--- config.mk ---
export PLATFORM = asap7
export DESIGN_NAME = lfsr_stepper
export DESIGN_NICKNAME = d
export VERILOG_FILES = /design/src/rtl/lfsr_stepper.sv
export SDC_FILE = /design/constraint.sdc
export NUM_CORES = 1
export LEC_CHECK = 0
export BUFFER_PORTS_ARGS = -buffer_cell BUFx2_ASAP7_75t_R
export CAP_MARGIN = 10
export CORE_UTILIZATION = 30
export CORNER = BC
export CTS_CLUSTER_SIZE = 25
export DETAILED_ROUTE_END_ITERATION = 10
export GPL_ROUTABILITY_DRIVEN = 0
export PLACE_DENSITY_LB_ADDON = 0.05
export SLEW_MARGIN = 10
export SYNTH_ARGS = -nofsm -noshare
export SYNTH_HDL_FRONTEND = slang
export SYNTH_SLANG_ARGS = --single-unit
--- constraint.sdc ---
# times in ps, capacitances in fF
create_clock -name clk -period 350 [get_ports clk]
set_input_delay 17.5 -clock clk [delete_from_list [all_inputs] [get_ports clk]]
set_output_delay 17.5 -clock clk [all_outputs]
set_load 5 [all_outputs]
--- src/rtl/lfsr_stepper.sv ---
// lfsr_stepper: start/ack LFSR stepping engine (Fibonacci or Galois) advancing N+1 steps per run.
// Optional macro LFSR_WRAP_DETECT_EN adds a sticky flag set when a run revisits the seed.
module lfsr_stepper #(
    parameter int               WIDTH     = 8,
    parameter int               CNT_WIDTH = 8,
    parameter logic [WIDTH-1:0] TAPS      = 8'hB8,
    parameter logic [WIDTH-1:0] SEED      = 1,
    parameter bit               GALOIS    = 0
) (
    input  logic                 clk,
    input  logic                 rst,
    input  logic                 start,
    input  logic [CNT_WIDTH-1:0] count,
    input  logic                 reseed,
    input  logic                 seed_load,
    input  logic [WIDTH-1:0]     seed_in,
    input  logic                 ack,
    output logic                 busy,
    output logic                 done,
    output logic [WIDTH-1:0]     lfsr_out,
    output logic                 zero_fix,
    output logic                 wrap
);
    typedef enum logic [1:0] {IDLE, RUN, DONE} state_t;
    state_t st, st_nx;
    logic [WIDTH-1:0] lfsr, seed_reg, stepped, seed_fixed;
    logic [CNT_WIDTH:0] cnt;
    logic [CNT_WIDTH-1:0] n;
    logic last, accept;

    function automatic logic [WIDTH-1:0] step_fn(input logic [WIDTH-1:0] s);
        if (GALOIS) return (s >> 1) ^ (s[0] ? TAPS : '0);
        return {s[WIDTH-2:0], ^(s & TAPS)};
    endfunction

    assign stepped    = step_fn(lfsr);
    assign seed_fixed = (seed_in == '0) ? {{(WIDTH-1){1'b0}}, 1'b1} : seed_in;
    // counter is one bit wider than count so the max count cannot wrap
    assign last       = (cnt == {1'b0, n});
    assign accept     = (st == IDLE) && start && !seed_load;
    assign busy       = (st != IDLE);
    assign done       = (st == DONE);

    always_comb begin
        st_nx = st;
        st_nx = (st == IDLE) ? (accept ? RUN : IDLE) :
                (st == RUN)  ? (last ? DONE : RUN) :
                               (ack ? IDLE : DONE);
    end

    always_ff @(posedge clk or posedge rst) begin
        if (rst) begin
            st       <= IDLE;
            lfsr     <= SEED;
            seed_reg <= SEED;
            lfsr_out <= '0;
            zero_fix <= 1'b0;
            cnt      <= '0;
            n        <= '0;
        end else begin
            st <= st_nx;
            if (st == IDLE && seed_load) begin
                lfsr     <= seed_fixed;
                seed_reg <= seed_fixed;
                zero_fix <= (seed_in == '0);
            end else if (accept) begin
                n   <= count;
                cnt <= '0;
                if (reseed) lfsr <= seed_reg;
            end else if (st == RUN) begin
                lfsr <= stepped;
                cnt  <= cnt + 1'b1;
                if (last) lfsr_out <= stepped;
            end
        end
    end

`ifdef LFSR_WRAP_DETECT_EN
    always_ff @(posedge clk or posedge rst) begin
        if (rst) wrap <= 1'b0;
        else if (accept) wrap <= 1'b0;
        else if (st == RUN && stepped == seed_reg) wrap <= 1'b1;
    end
`else
    assign wrap = 1'b0;
`endif
endmodule

After elaboration in Yosys (flattened, before gate mapping)
Index checks and enable logic that the tools add are counted.
{ "word_totals": {"ff_bits": 44, "latch_bits": 0, "mem_bits_rw": 0, "rom_bits": 0, "inputBits": 22, "wordCells": 40, "mem_count": 0} }
{ "classes": {"n_addsub": 1, "multipliers": 0, "n_div": 0, "n_lt_le_gt_ge": 0, "n_eq_ne": 4, "shifts": 0, "n_mux": 12, "bitwise": 2, "reduce_logical": 14} }
{ "op_table": {"columns": ["operator", "n"], "rows": [
  ["$mux 8", 5],
  ["$mux 9", 2],
  ["$add 9x1->9 const B", 1],
  ["$eq 9x8->1", 1],
  ["$logic_not 8->1", 1],
  ["$mux 2", 4],
  ["$reduce_xor 8->1", 1],
  ["$reduce_and 2->1", 3],
  ["$reduce_and 4->1", 1],
  ["$reduce_bool 2->1", 2],
  ["$logic_and 1x1->1", 3],
  ["$ne 3x2->1 const B", 1],
  ["$reduce_bool 3->1", 1],
  ["$eq 2x1->1 const B", 1],
  ["$eq 2x2->1 const B", 1],
  ["$logic_not 2->1", 1],
  ["$not 1->1", 2],
  ["$logic_not 1->1", 1],
  ["$mux 1", 1]
]} }

Depth between registers and ports, before layout
Gate-level depths: netlist (run 1).
{ "logic_depth": {"word_depth": 5, "mapped_depth": 8, "ltp_nobuf": 6} }

Worst setup path before layout (run 1)
No wires, ideal clock.
{ "synth_timing": {"path_type": "register to register", "start": "reg cnt[4]", "end": "reg lfsr_out[2]", "setup_ps": 15.4, "arrival_time_ps": 174.1, "slack_ps": 160.5, "path_stages_with_launch": 7, "n_path_buf": 1, "cell_sequence": "DFFASRHQNx1 > OR2x2 > AO221x1 > OR5x1 > BUFx3 > AND2x2 > AOI21x1"} }
{ "synth_via": {"elab_chain_len": 2} }
{ "synth_lines": {"columns": ["element", "line", "source"], "rows": [
  ["from (decl)", "27", "logic [CNT_WIDTH:0] cnt;"],
  ["from (signal assigned)", "72", "cnt <= cnt + 1'b1;"],
  ["$eq 9x8->1", "39", "assign last = (cnt == {1'b0, n});"],
  ["$reduce_and 4->1 (no line)", null, null],
  ["to (signal assigned)", "73", "if (last) lfsr_out <= stepped;"],
  ["to (decl)", "20", "output logic [WIDTH-1:0] lfsr_out,"]
]} }
No other way between the ends.
A chain may end at the register's enable or synchronous reset.

Worst setup path after layout (run 1)
{ "layout_timing": {"start": "reg st[0]", "end": "reg n[1]"} }
{ "layout_via": {"elab_chain_len": 4, "word_cells_on_any_way": 6, "classes_between": "1 x bitwise; 5 x reduce/logical"} }
{ "layout_lines": {"columns": ["element", "line", "source"], "rows": [
  ["from (decl)", "25", "state_t st, st_nx;"],
  ["from (signal assigned)", "61", "st <= st_nx;"],
  ["$logic_not 2->1 (*)", "40, 62", null],
  ["$logic_and 1x1->1, on equally long branches", "40, 62", null],
  ["$logic_and 1x1->1 or $not 1->1 (tied branches)", null, null],
  ["$reduce_and 2->1 (no line) (*)", null, null],
  ["to (signal assigned)", "67", "n <= count;"],
  ["to (decl)", "28", "logic [CNT_WIDTH-1:0] n;"]
]} }
Mark *: on every way between the ends. The rest lies on a longest branch, timed or not.

==> impl_results.md, run 1 <==
* Outcome: completed
* Largest net degree at the start of global routing at 24
* IO Pins at 34
* Actual slew at the worst max-slew pin at 156 ps
* Syn Inst Count at 234
* Mapped cell area at 34.7 um^2
* CTS buffer count at 5
* Drt drc at 0
* Initial Util at 0.309
* # rows at 39
* Worst setup EP type: flip-flop
* Area leader, netlist: DFFASRHQNx1
* Minimum clock period at 226 ps
* Setup-failing EPs final at 0
* Worst path max stage delay at 64 ps
* Fill cells at 593
* Kind of critical path: flip-flop to flip-flop
* GRT Overall Usage at 0.0564
* Lkg Pwr at 20.8 nW
* Final hold vios at 0
* Setup WS post-layout at 124 ps
* Yosys warns at 1
* CTS tree: built
* FF-to-FF Start: st[0]
* Reg clk slew, reported paths at 19 ps
* WL final at 732 um
* Area growth from synthesis to layout at 23.2%
* Slew Viols, Final at 0
* Routed via count at 2432
* Synth Area per Inst at 0.148 um^2
* Sink Count at 44
* Worst Clk Skew at 3.10 ps
* CP startpoint: st[0]
* Later-pin clock latency in the skew report at 43 ps
* Register name with the most flops: cnt
* Critical path launch point type: flip-flop
* WL per Instance at 1.79 um
* Adder-cell share of the synthesized area at 0
* Main combinational cell family by area after synthesis: simple AND/OR/NAND/NOR gates
* Hold Crit Class: input port to flip-flop
* Worst vdd ir at 6240 uV
* Crit path max fanout at 19
* Max FFs per register at 9
* Core Box Area at 113 um^2
* Pre-CTS setup slack at 126 ps
* Complex-gate fraction of the synthesized area at 0.185
* Die Wd at 12.8 um
* Synthesized flop and latch total at 44
* Seq/Total Area, Yosys at 0.480
* CP cell instances: AND2x4 -> INVx4 -> OR3x1 -> BUFx3 -> NAND2x1 -> OA21x2
* Layout cell share with drive strength beyond 1 at 0.376
* Max-Cap Viols at 0
* Xor/xnor share of the synthesized area at 0.0512
* Final Core Density at 0.380
* Total grt overflow at 0
* Slew Limit Headroom at 0.512
* Worst Path Required at 381 ps
* M3 wire length at 301 um
* Setup TNS at 0 ps
* Root Driver: BUFx4
* P per Cell Area at 22300 nW/um^2
* Antenna viol nets, final at 0
* Min Hold Slack at 1.71 ps
* Postcts setup bufs at 0
* Final #Nets at 351
* Die area at 163 um^2
* I/O Buffers at 32
* Total power at 953 uW
* Fmax at 4430 MHz
* Die Height at 12.8 um
* Crit path arrival time at 257 ps
* HPWL after DPL at 538 um
* Tcrit/Tclk final at 0.645
* CTS Buffer Depth at 2
* 1st-iter DRT viols at 74
* Synth top area share at 0.480
* Simple-gate share of the synthesized area at 0.217
* Via density at 5.96
* Global-route wire length before repair at 1.17 mm
* Hold_sp: seed_in[1]
* Resized cells post-CTS at 0
* Unique cell type count in the Yosys netlist at 29
* Top cells by area, synth: DFFASRHQNx1 48%, NAND2x1 7.3%, OA21x2 6.2%, AOI21x1 4.4%, INVx1 2.9%
* H-Tree Level Count at 2
* Unrepaired setup endpoints after global routing: false
* # diodes at 0
* M4 wire length at 58 um
* Max stage delay cell, worst path: DFFASRHQNx1
* Vias in the first global route at 2283
* DRT Pass-1 Iters at 4
* WL M2 at 350 um
[critical path: cells and delay by family, from the launching register on]
kind	cells	cell delay, ps
AND/OR/NAND/NOR	3	84
flip-flops	1	64
buffers and inverters	2	43
AO/OA/AOI/OAI	1	17
[cells in the mapped netlist (all sizes together)]
master     count
DFFASRHQN     44
OR2            6
OA211          8
OR4            7
NOR3           1
TIELO          1
XNOR2          5
OA21          21
OR3            7
INV           24
XOR2           6
NOR2           4
AO21          10
AND4           6
AND3           8
AO222          1
OR5            2
AOI21         13
NAND2         29
TIEHI          1
AND2          12
OAI21          3
BUF           12
AO221          3
[final cells by class]
class | instances | area (um^2) | share of cell area
multi-input cells | 152 | 15.8 | 0.368
inverters | 24 | 1.09 | 0.0255
repair buffers | 57 | 4.20 | 0.0981
tie cells | 45 | 1.97 | 0.0460
flip-flops and latches | 44 | 16.7 | 0.390
clock buffers | 8 | 0.831 | 0.0194
well taps | 78 | 2.27 | 0.0531
[cells in the final DEF, fill, tap and decap left out, drive strengths merged, types with 6 or more instances in the layout]
cell type / count
AND2: 12
AND3: 8
AND4: 6
AO21: 10
AOI21: 13
BUF: 65
DFFASRHQN: 44
INV: 24
NAND2: 29
OA21: 21
OA211: 8
OR2: 6
OR3: 7
OR4: 7
TIEHI: 44
XOR2: 6
[per-layer routing]
metal,GRT usage,share of wire,vias up
M5,0.0181,0.030,0
M4,0.0209,0.079,20
M7,0,0,-
M3,0.0973,0.41,113
M1,-,-,930
M2,0.144,0.48,1369
M6,0,0,0
[through the flow]
stage	instances	area [um^2]
2_1_floorplan	277	36.6
3_3_place_gp	378	40.4
3_5_place_dp	378	40.4
4_1_cts	408	42.8
5_1_grt	408	42.8
6_report	408	42.8
[cells by family after synthesis]
family | Yosys count
AOI/OAI and AO/OA | 59
xor gates and xnor gates | 11
buffers and inverters | 36
DFF | 44
other | 2
and+or+nand+nor | 82
[repair_timing]
| item | in CTS | in global routing |
|---|---|---|
| hold buffers | 22 | 0 |
| hold endpoints to repair | 16 | 0 |
| endpoints found under the setup margin | 0 | 0 |
[report_power, final]
part	switching [mW]	total, mW	internal (mW)
logic	0.195	0.456	0.262
clock network	0.0597	0.114	0.0544
registers	0.0865	0.383	0.296
[worst paths after layout]
path	slack (ps)	cells past startpoint	endpoint
min in group asynchronous	11	2	lfsr_out[6]
setup / recovery	124	6	n[1]
max in group asynchronous	270	3	cnt[4]
setup reg to reg	124	6	n[1]
hold reg to reg	42	1	lfsr[7]
hold / removal	2	3	seed_reg[1]
Note: power is estimated with default switching activity, not from simulation.
==> run 2: changes to the inputs <==
--- a/config.mk
+++ b/config.mk
@@ -5,6 +5,7 @@
 export SDC_FILE = /design/constraint.sdc
 export NUM_CORES = 1
 export LEC_CHECK = 0
+export ABC_AREA = 1
 export BUFFER_PORTS_ARGS = -buffer_cell BUFx2_ASAP7_75t_R
 export CAP_MARGIN = 10
 export CORE_UTILIZATION = 30
==> constraint.sdc (replaced) <==
# times in ps, capacitances in fF
create_clock -name clk -period 180 [get_ports clk]
set_input_delay 9 -clock clk [delete_from_list [all_inputs] [get_ports clk]]
set_output_delay 9 -clock clk [all_outputs]
set_load 5 [all_outputs]
==> impl_results.md, run 2 <==
* Outcome: completed (unchanged)
* Post-route cell area at 50.1 um^2 (was 42.8 um^2)
* 1st-iter DRT viols at 52 (was 74)
* CTS Buffer Depth at 2 (unchanged)
* Critical path launch point type: flip-flop (unchanged)
* R2r setup slk at 6 ps (was 124 ps)
* Drt drc at 0 (unchanged)
* Max FFs per register at 9 (unchanged)
* Area leader, netlist: DFFASRHQNx1 (unchanged)
* Root Driver: BUFx4 (unchanged)
* Placed cells at 419 (was 378)
* Post-synth top cells: 44 x DFFASRHQNx1, 42 x NOR2x1, 34 x AO21x1 (was 44 x DFFASRHQNx1, 29 x NAND2x1, 23 x INVx1)
* Worst Path Buf+Inv at 3 (was 2)
* Layout cell share with drive strength beyond 1 at 0.385 (was 0.376)
* Register name with the most flops: cnt (unchanged)
* Via density at 5.32 (was 5.96)
* WL per Instance at 1.48 um (was 1.79 um)
* Sink Count at 44 (unchanged)
* Routed via count at 2553 (was 2432)
* Syn Inst Count at 249 (was 234)
* Routing usage on M3 at 0.0983 (was 0.0973)
* Largest net degree at the start of global routing at 21 (was 24)
* Minimum clock period at 174 ps (was 226 ps)
* # diodes at 0 (unchanged)
* Initial Util at 0.306 (was 0.309)
* Kind of critical path: flip-flop to flip-flop (unchanged)
* Synth Area per Inst at 0.146 um^2 (was 0.148 um^2)
* Tcrit/Tclk final at 0.969 (was 0.645)
* M2 Use GR at 0.137 (was 0.144)
* Top-count cell post-synth: DFFASRHQNx1 (unchanged)
* Final #Nets at 421 (was 351)
* H-Tree Level Count at 2 (unchanged)
* Antenna viol nets, final at 0 (unchanged)
* Fin cells at 480 (was 408)
* Unique cell type count in the Yosys netlist at 28 (was 29)
* Worst Path Required at 210 ps (was 381 ps)
* Crit path max fanout at 10 (was 19)
* IO Pins at 34 (unchanged)
* Top cells by area, synth: DFFASRHQNx1 46%, NOR2x1 10%, AO21x1 8.2%, AOI21x1 7.7%, INVx1 4.0% (was DFFASRHQNx1 48%, NAND2x1 7.3%, OA21x2 6.2%, AOI21x1 4.4%, INVx1 2.9%)
* Setup-failing EPs final at 0 (unchanged)
* GRT Overall Usage at 0.0547 (was 0.0564)
* Slew Viols, Final at 0 (unchanged)
* Worst vdd ir at 11000 uV (was 6240 uV)
* Crit path arrival time at 204 ps (was 257 ps)
* CP cell instances: BUFx6f -> INVx3 -> NOR2x2 -> AO21x1 -> AOI21x1 -> BUFx6f -> NOR2x2 -> AOI22x1 (was AND2x4 -> INVx4 -> OR3x1 -> BUFx3 -> NAND2x1 -> OA21x2)
* Setup TNS at 0 ps (unchanged)
* Grt M4 use at 0.0201 (was 0.0209)
* Actual slew at the worst max-slew pin at 78.2 ps (was 156 ps)
* Max stage delay cell, worst path: DFFASRHQNx1 (unchanged)
* Area after DPL at 44.4 um^2 (was 40.4 um^2)
* Area growth from synthesis to layout at 38.2% (was 23.2%)
* P per Cell Area at 43300 nW/um^2 (was 22300 nW/um^2)
* Die Wd at 13.0 um (was 12.8 um)
* # rows at 40 (was 39)
* Max-Cap Viols at 0 (unchanged)
* Slew Limit Headroom at 0.756 (was 0.512)
* Unrepaired setup endpoints after global routing: true (was false)
* Final hold vios at 0 (unchanged)
* I/O Buffers at 32 (unchanged)
* Synth top area share at 0.460 (was 0.480)
* Top Usage Layer GRT: M2 (unchanged)
* Primary FF master, synth: DFFASRHQNx1 (unchanged)
* HPWL after DPL at 532 um (was 538 um)
* Die area at 169 um^2 (was 163 um^2)
* DRT Pass-1 Iters at 2 (was 4)
* Commonest non-fill, non-tap cell in the layout: BUFx2 (unchanged)
* Total grt overflow at 0 (unchanged)
* Mapped cell area at 36.2 um^2 (was 34.7 um^2)
* WL final at 708 um (was 732 um)
* Worst path max stage delay at 50 ps (was 64 ps)
* Core Box Area at 118 um^2 (was 113 um^2)
* Fill cells at 647 (was 593)
* Reg clk slew, reported paths at 19 ps (about the same)
* Most frequent cells in the layout: 77 x BUFx2, 44 x DFFASRHQNx1, 44 x TIEHIx1, 41 x NOR2x1, 34 x AO21x1 (was 56 x BUFx2, 44 x DFFASRHQNx1, 44 x TIEHIx1, 29 x NAND2x1, 23 x INVx1)
* CTS buffer count at 5 (unchanged)
* Vias in the first global route at 2425 (was 2283)
* Pre-CTS setup slack at 2.83 ps (was 126 ps)
* Worst Clk Skew at 2.52 ps (was 3.10 ps)
* Later-pin clock latency in the skew report at 43 ps (about the same)
* Global-route wire length before repair at 1.16 mm (was 1.17 mm)
* CTS tree: built (unchanged)
* Hold Crit Class: input port to flip-flop (unchanged)
* Fmax at 5730 MHz (was 4430 MHz)
* Cell family with most CP delay: flip-flops (was simple AND/OR/NAND/NOR gates)
* Worst setup EP type: flip-flop (unchanged)
* Post-synth ARST share at 1.00 (unchanged)
* Seq/Total Area, Yosys at 0.460 (was 0.480)
* Synthesized flop and latch total at 44 (unchanged)
* Setup WS post-layout at 5.59 ps (was 124 ps)
* Yosys warns at 1 (unchanged)
* Lkg Pwr at 26.1 nW (was 20.8 nW)
* Die Height at 13.0 um (was 12.8 um)
-- run 2: area by class of cell --
type | instances | area, um^2 | area share
multi-input cells | 160 | 17.5 | 0.349
clock buffers | 8 | 1.15 | 0.0230
flip-flops and latches | 44 | 16.7 | 0.333
tie cells | 45 | 1.97 | 0.0393
inverters | 35 | 1.60 | 0.0320
repair buffers | 108 | 8.85 | 0.177
well taps | 80 | 2.33 | 0.0466
-- run 2: cell families after synthesis --
family          share of synthesized area
compound gates                      0.198
xor+xnor                           0.0487
other cells                       0.00241
flops                               0.460
buf+inv                            0.0696
simple gates                        0.221
-- run 2: final timing paths --
| kind | startpoint | endpoint | cells past startpoint |
|---|---|---|---|
| max | st[1] | lfsr[7] | 8 |
| max reg2reg | st[1] | lfsr[7] | 8 |
| min | count[7] | n[7] | 4 |
| min in group asynchronous | rst | lfsr_out[0] | 4 |
| max in group asynchronous | rst | seed_reg[3] | 5 |
| min reg2reg | lfsr[7] | lfsr[7] | 1 |
-- run 2: through the flow --
stage	hold WS, ps	power [mW]	utilization
floorplan	4.66	1.61	-
global placement	16.3	1.80	0.375
detailed placement	16.5	1.80	0.375
CTS	0.328	2.12	0.411
global route	0.543	2.26	0.423
finish	1.19	2.17	0.423
-- run 2: per-layer routing --
metal	part of all wire	routed length [um]	vias to the layer above
M7	0	0	-
M1	-	-	1042
M6	0	0	0
M4	0.062	44	20
M2	0.47	335	1421
M3	0.44	311	70
M5	0.024	17	0
-- run 2: worst register-to-register path, stage by stage, from the launching register on --
cell and delay [ps]:
DFFASRHQNx1 50, BUFx6f 21, INVx3 7, NOR2x2 10, AO21x1 19, AOI21x1 14
BUFx6f 20, NOR2x2 10, AOI22x1 10
-- run 2: what timing repair did --
action                     in CTS  in global routing
gates cloned                    0                  1
setup buffers                   0                  7
setup endpoints to repair       1                 21
gates resized for setup         0                  7
pin swaps                       0                  5
hold endpoints to repair       36                  1
hold buffers                   44                  1
-- run 2: power by group --
group | leakage (nW) | internal (mW) | switching, mW
clock | 0.989 | 0.166 | 0.125
combinational | 20.1 | 0.582 | 0.605
sequential | 4.98 | 0.575 | 0.114
total | 26.1 | 1.32 | 0.845
==> run 3: changes to the inputs <==
--- a/config.mk
+++ b/config.mk
@@ -6,12 +6,14 @@
 export NUM_CORES = 1
 export LEC_CHECK = 0
 export ABC_AREA = 1
-export BUFFER_PORTS_ARGS = -buffer_cell BUFx2_ASAP7_75t_R
 export CAP_MARGIN = 10
+export CELL_PAD_IN_SITES_DETAIL_PLACEMENT = 0
+export CELL_PAD_IN_SITES_GLOBAL_PLACEMENT = 1
 export CORE_UTILIZATION = 30
 export CORNER = BC
 export CTS_CLUSTER_SIZE = 25
 export DETAILED_ROUTE_END_ITERATION = 10
+export DONT_BUFFER_PORTS = 1
 export GPL_ROUTABILITY_DRIVEN = 0
 export PLACE_DENSITY_LB_ADDON = 0.05
 export SLEW_MARGIN = 10
==> impl_results.md, run 3 (synthesized netlist as in run 2, its figures left out) <==
* Minimum clock period at 176 ps (was 174 ps)
* Switching fraction of total power at 0.388 (was 0.390)
* Setup TNS at 0 ps (unchanged)
* Actual slew at the worst max-slew pin at 44.0 ps (was 78.2 ps)
* Sink Count at 44 (unchanged)
* Kind of critical path: flip-flop to flip-flop (unchanged)
* R2R depth at 8 (unchanged)
* Initial Util at 0.306 (unchanged)
* NetSw at 874 uW (was 845 uW)
* Largest net degree at the start of global routing at 17 (was 21)
* WL final at 761 um (was 708 um)
* Slew Limit Headroom at 0.862 (was 0.756)
* WL per Instance at 1.57 um (was 1.48 um)
* Die area at 169 um^2 (unchanged)
* R2r setup slk at 4 ps (was 6 ps)
* Post-route cell area at 50.4 um^2 (was 50.1 um^2)
* Final #Nets at 425 (was 421)
* Total power at 2.25 mW (was 2.17 mW)
* IO Pins at 34 (unchanged)
* Worst Path Required at 211 ps (was 210 ps)
* Max FFs per register at 9 (unchanged)
* Crit path arrival time at 207 ps (was 204 ps)
* Core Box Area at 118 um^2 (unchanged)
* Logic pwr share at 0.562 (was 0.548)
* Layout cell share with drive strength beyond 1 at 0.391 (was 0.385)
* Final Core Density at 0.426 (was 0.423)
* RR Endpoint: seed_reg[4] (was lfsr[7])
* Worst vdd ir at 14700 uV (was 11000 uV)
* Tcrit/Tclk final at 0.975 (was 0.969)
* Later-pin clock latency in the skew report at 44 ps (was 43 ps)
* Routed via count at 2555 (was 2553)
* 1st-iter DRT viols at 25 (was 52)
* Global-route wire length before repair at 1.21 mm (was 1.16 mm)
* Critical path launch point type: flip-flop (unchanged)
* DRT Pass-1 Iters at 3 (was 2)
* Outcome: completed (unchanged)
* P per Cell Area at 44600 nW/um^2 (was 43300 nW/um^2)
* Area growth from synthesis to layout at 39.1% (was 38.2%)
* FF-to-FF Start: st[1] (unchanged)
* Total grt overflow at 0 (unchanged)
* Most frequent cells in the layout: 78 x BUFx2, 44 x DFFASRHQNx1, 44 x TIEHIx1, 41 x NOR2x1, 34 x AO21x1 (was 77 x BUFx2, 44 x DFFASRHQNx1, 44 x TIEHIx1, 41 x NOR2x1, 34 x AO21x1)
* Register name with the most flops: cnt (unchanged)
* Via density at 5.28 (was 5.32)
* Drt drc at 0 (unchanged)
* Setup-failing EPs final at 0 (unchanged)
* Crit path max fanout at 9 (was 10)
* Cell-internal power at 1.38 mW (was 1.32 mW)
* GRT Overall Usage at 0.0575 (was 0.0547)
* Area after DPL at 42.2 um^2 (was 44.4 um^2)
* CTS tree: built (unchanged)
* # diodes at 0 (unchanged)
* H-Tree Level Count at 2 (unchanged)
* Lkg Pwr at 26.2 nW (was 26.1 nW)
* Worst setup EP type: flip-flop (unchanged)
* Vias in the first global route at 2448 (was 2425)
* HPWL after DPL at 532 um (about the same)
* Commonest non-fill, non-tap cell in the layout: BUFx2 (unchanged)
* Max-Cap Viols at 0 (unchanged)
* Slew Viols, Final at 0 (unchanged)
* Die Wd at 13.0 um (unchanged)
* Reg clk slew, reported paths at 20 ps (was 19 ps)
* Sequential Power Share at 0.306 (was 0.318)
* Hold Crit Class: input port to asynchronous set/reset pin (was input port to flip-flop)
* Fmax at 5700 MHz (was 5730 MHz)
* Antenna viol nets, final at 0 (unchanged)
* CTS buffer count at 5 (unchanged)
* Root Driver: BUFx4 (unchanged)
* Die Height at 13.0 um (unchanged)
* Unrepaired setup endpoints after global routing: true (unchanged)
* Worst Clk Skew at 2.54 ps (was 2.52 ps)
* # rows at 40 (unchanged)
* CTS Buffer Depth at 2 (unchanged)
* Final hold vios at 0 (unchanged)
* Clock power share at 0.131 (was 0.134)
* I/O Buffers at 0 (was 32)
## run 3: cell count changes in the layout (fill, tap and decap cells not counted), sizes merged
cell  before  now
BUF      116  120
## run 3: what timing repair did
action	in CTS	in global routing
setup buffers	1	7
resized for setup	0	5
setup endpoints to repair	19	12
pin swaps	0	2
hold buffers	76	1
hold endpoints to repair	61	1
cloned	0	2
## run 3: worst max-delay path, stage by stage, from the launching register on
cell	delay, ps
DFFASRHQNx1	45
BUFx6f	19
NAND2x2	13
NOR2x2	15
BUFx6f	18
BUFx6f	17
NOR2x1	8
AO21x1	12
BUFx2	13
## run 3: per-layer routing
metal / routed length (um) / GRT usage
M2: 352 / 0.143
M3: 348 / 0.105
M4: 44 / 0.0213
M5: 16 / 0.0148
M6: 0 / 0
M7: 0 / 0
## run 3: final cells by class
cell class,count,area [um^2]
repair buffers,112,9.13
tie cells,45,1.97
well taps,80,2.33
clock buffers,8,1.15
flip-flops and latches,44,16.7
inverters,35,1.59
fillers,632,68.0
multi-input cells,160,17.6
## run 3: worst max path at each step
stage | startpoint | end | slack (ps) | depth (start not counted)
CTS | n[2] | lfsr_out[3] | -0.4 | 6
detailed placement | st[1] | lfsr[5] | -5 | 6
global route | st[1] | lfsr[7] | -1 | 8
global placement | st[1] | lfsr[4] | -3 | 6
finish | st[1] | seed_reg[4] | 4 | 8
floorplan | st[0] | lfsr[7] | -0.9 | 6
## run 3: power by group through the flow
| stage | registers, mW | logic (mW) | clock network [mW] |
|---|---|---|---|
| after detailed placement | 0.707 | 1.06 | 0 |
| after floorplan | 0.707 | 0.903 | 0 |
| after global placement | 0.709 | 1.06 | 0 |
| after CTS | 0.693 | 1.19 | 0.304 |
| after global routing | 0.702 | 1.33 | 0.313 |
| final | 0.690 | 1.27 | 0.295 |
## run 3: metrics by stage
| stage | setup WS, ps | hold WS (ps) | std cells |
|---|---|---|---|
| after floorplan | -0.914 | 4.66 | 292 |
| after global placement | -2.99 | 4.70 | 389 |
| after detailed placement | -4.54 | 4.75 | 389 |
| after CTS | -0.416 | 0.184 | 474 |
| after global routing | -1.14 | 1.54 | 484 |
| final | 4.49 | 0.397 | 484 |
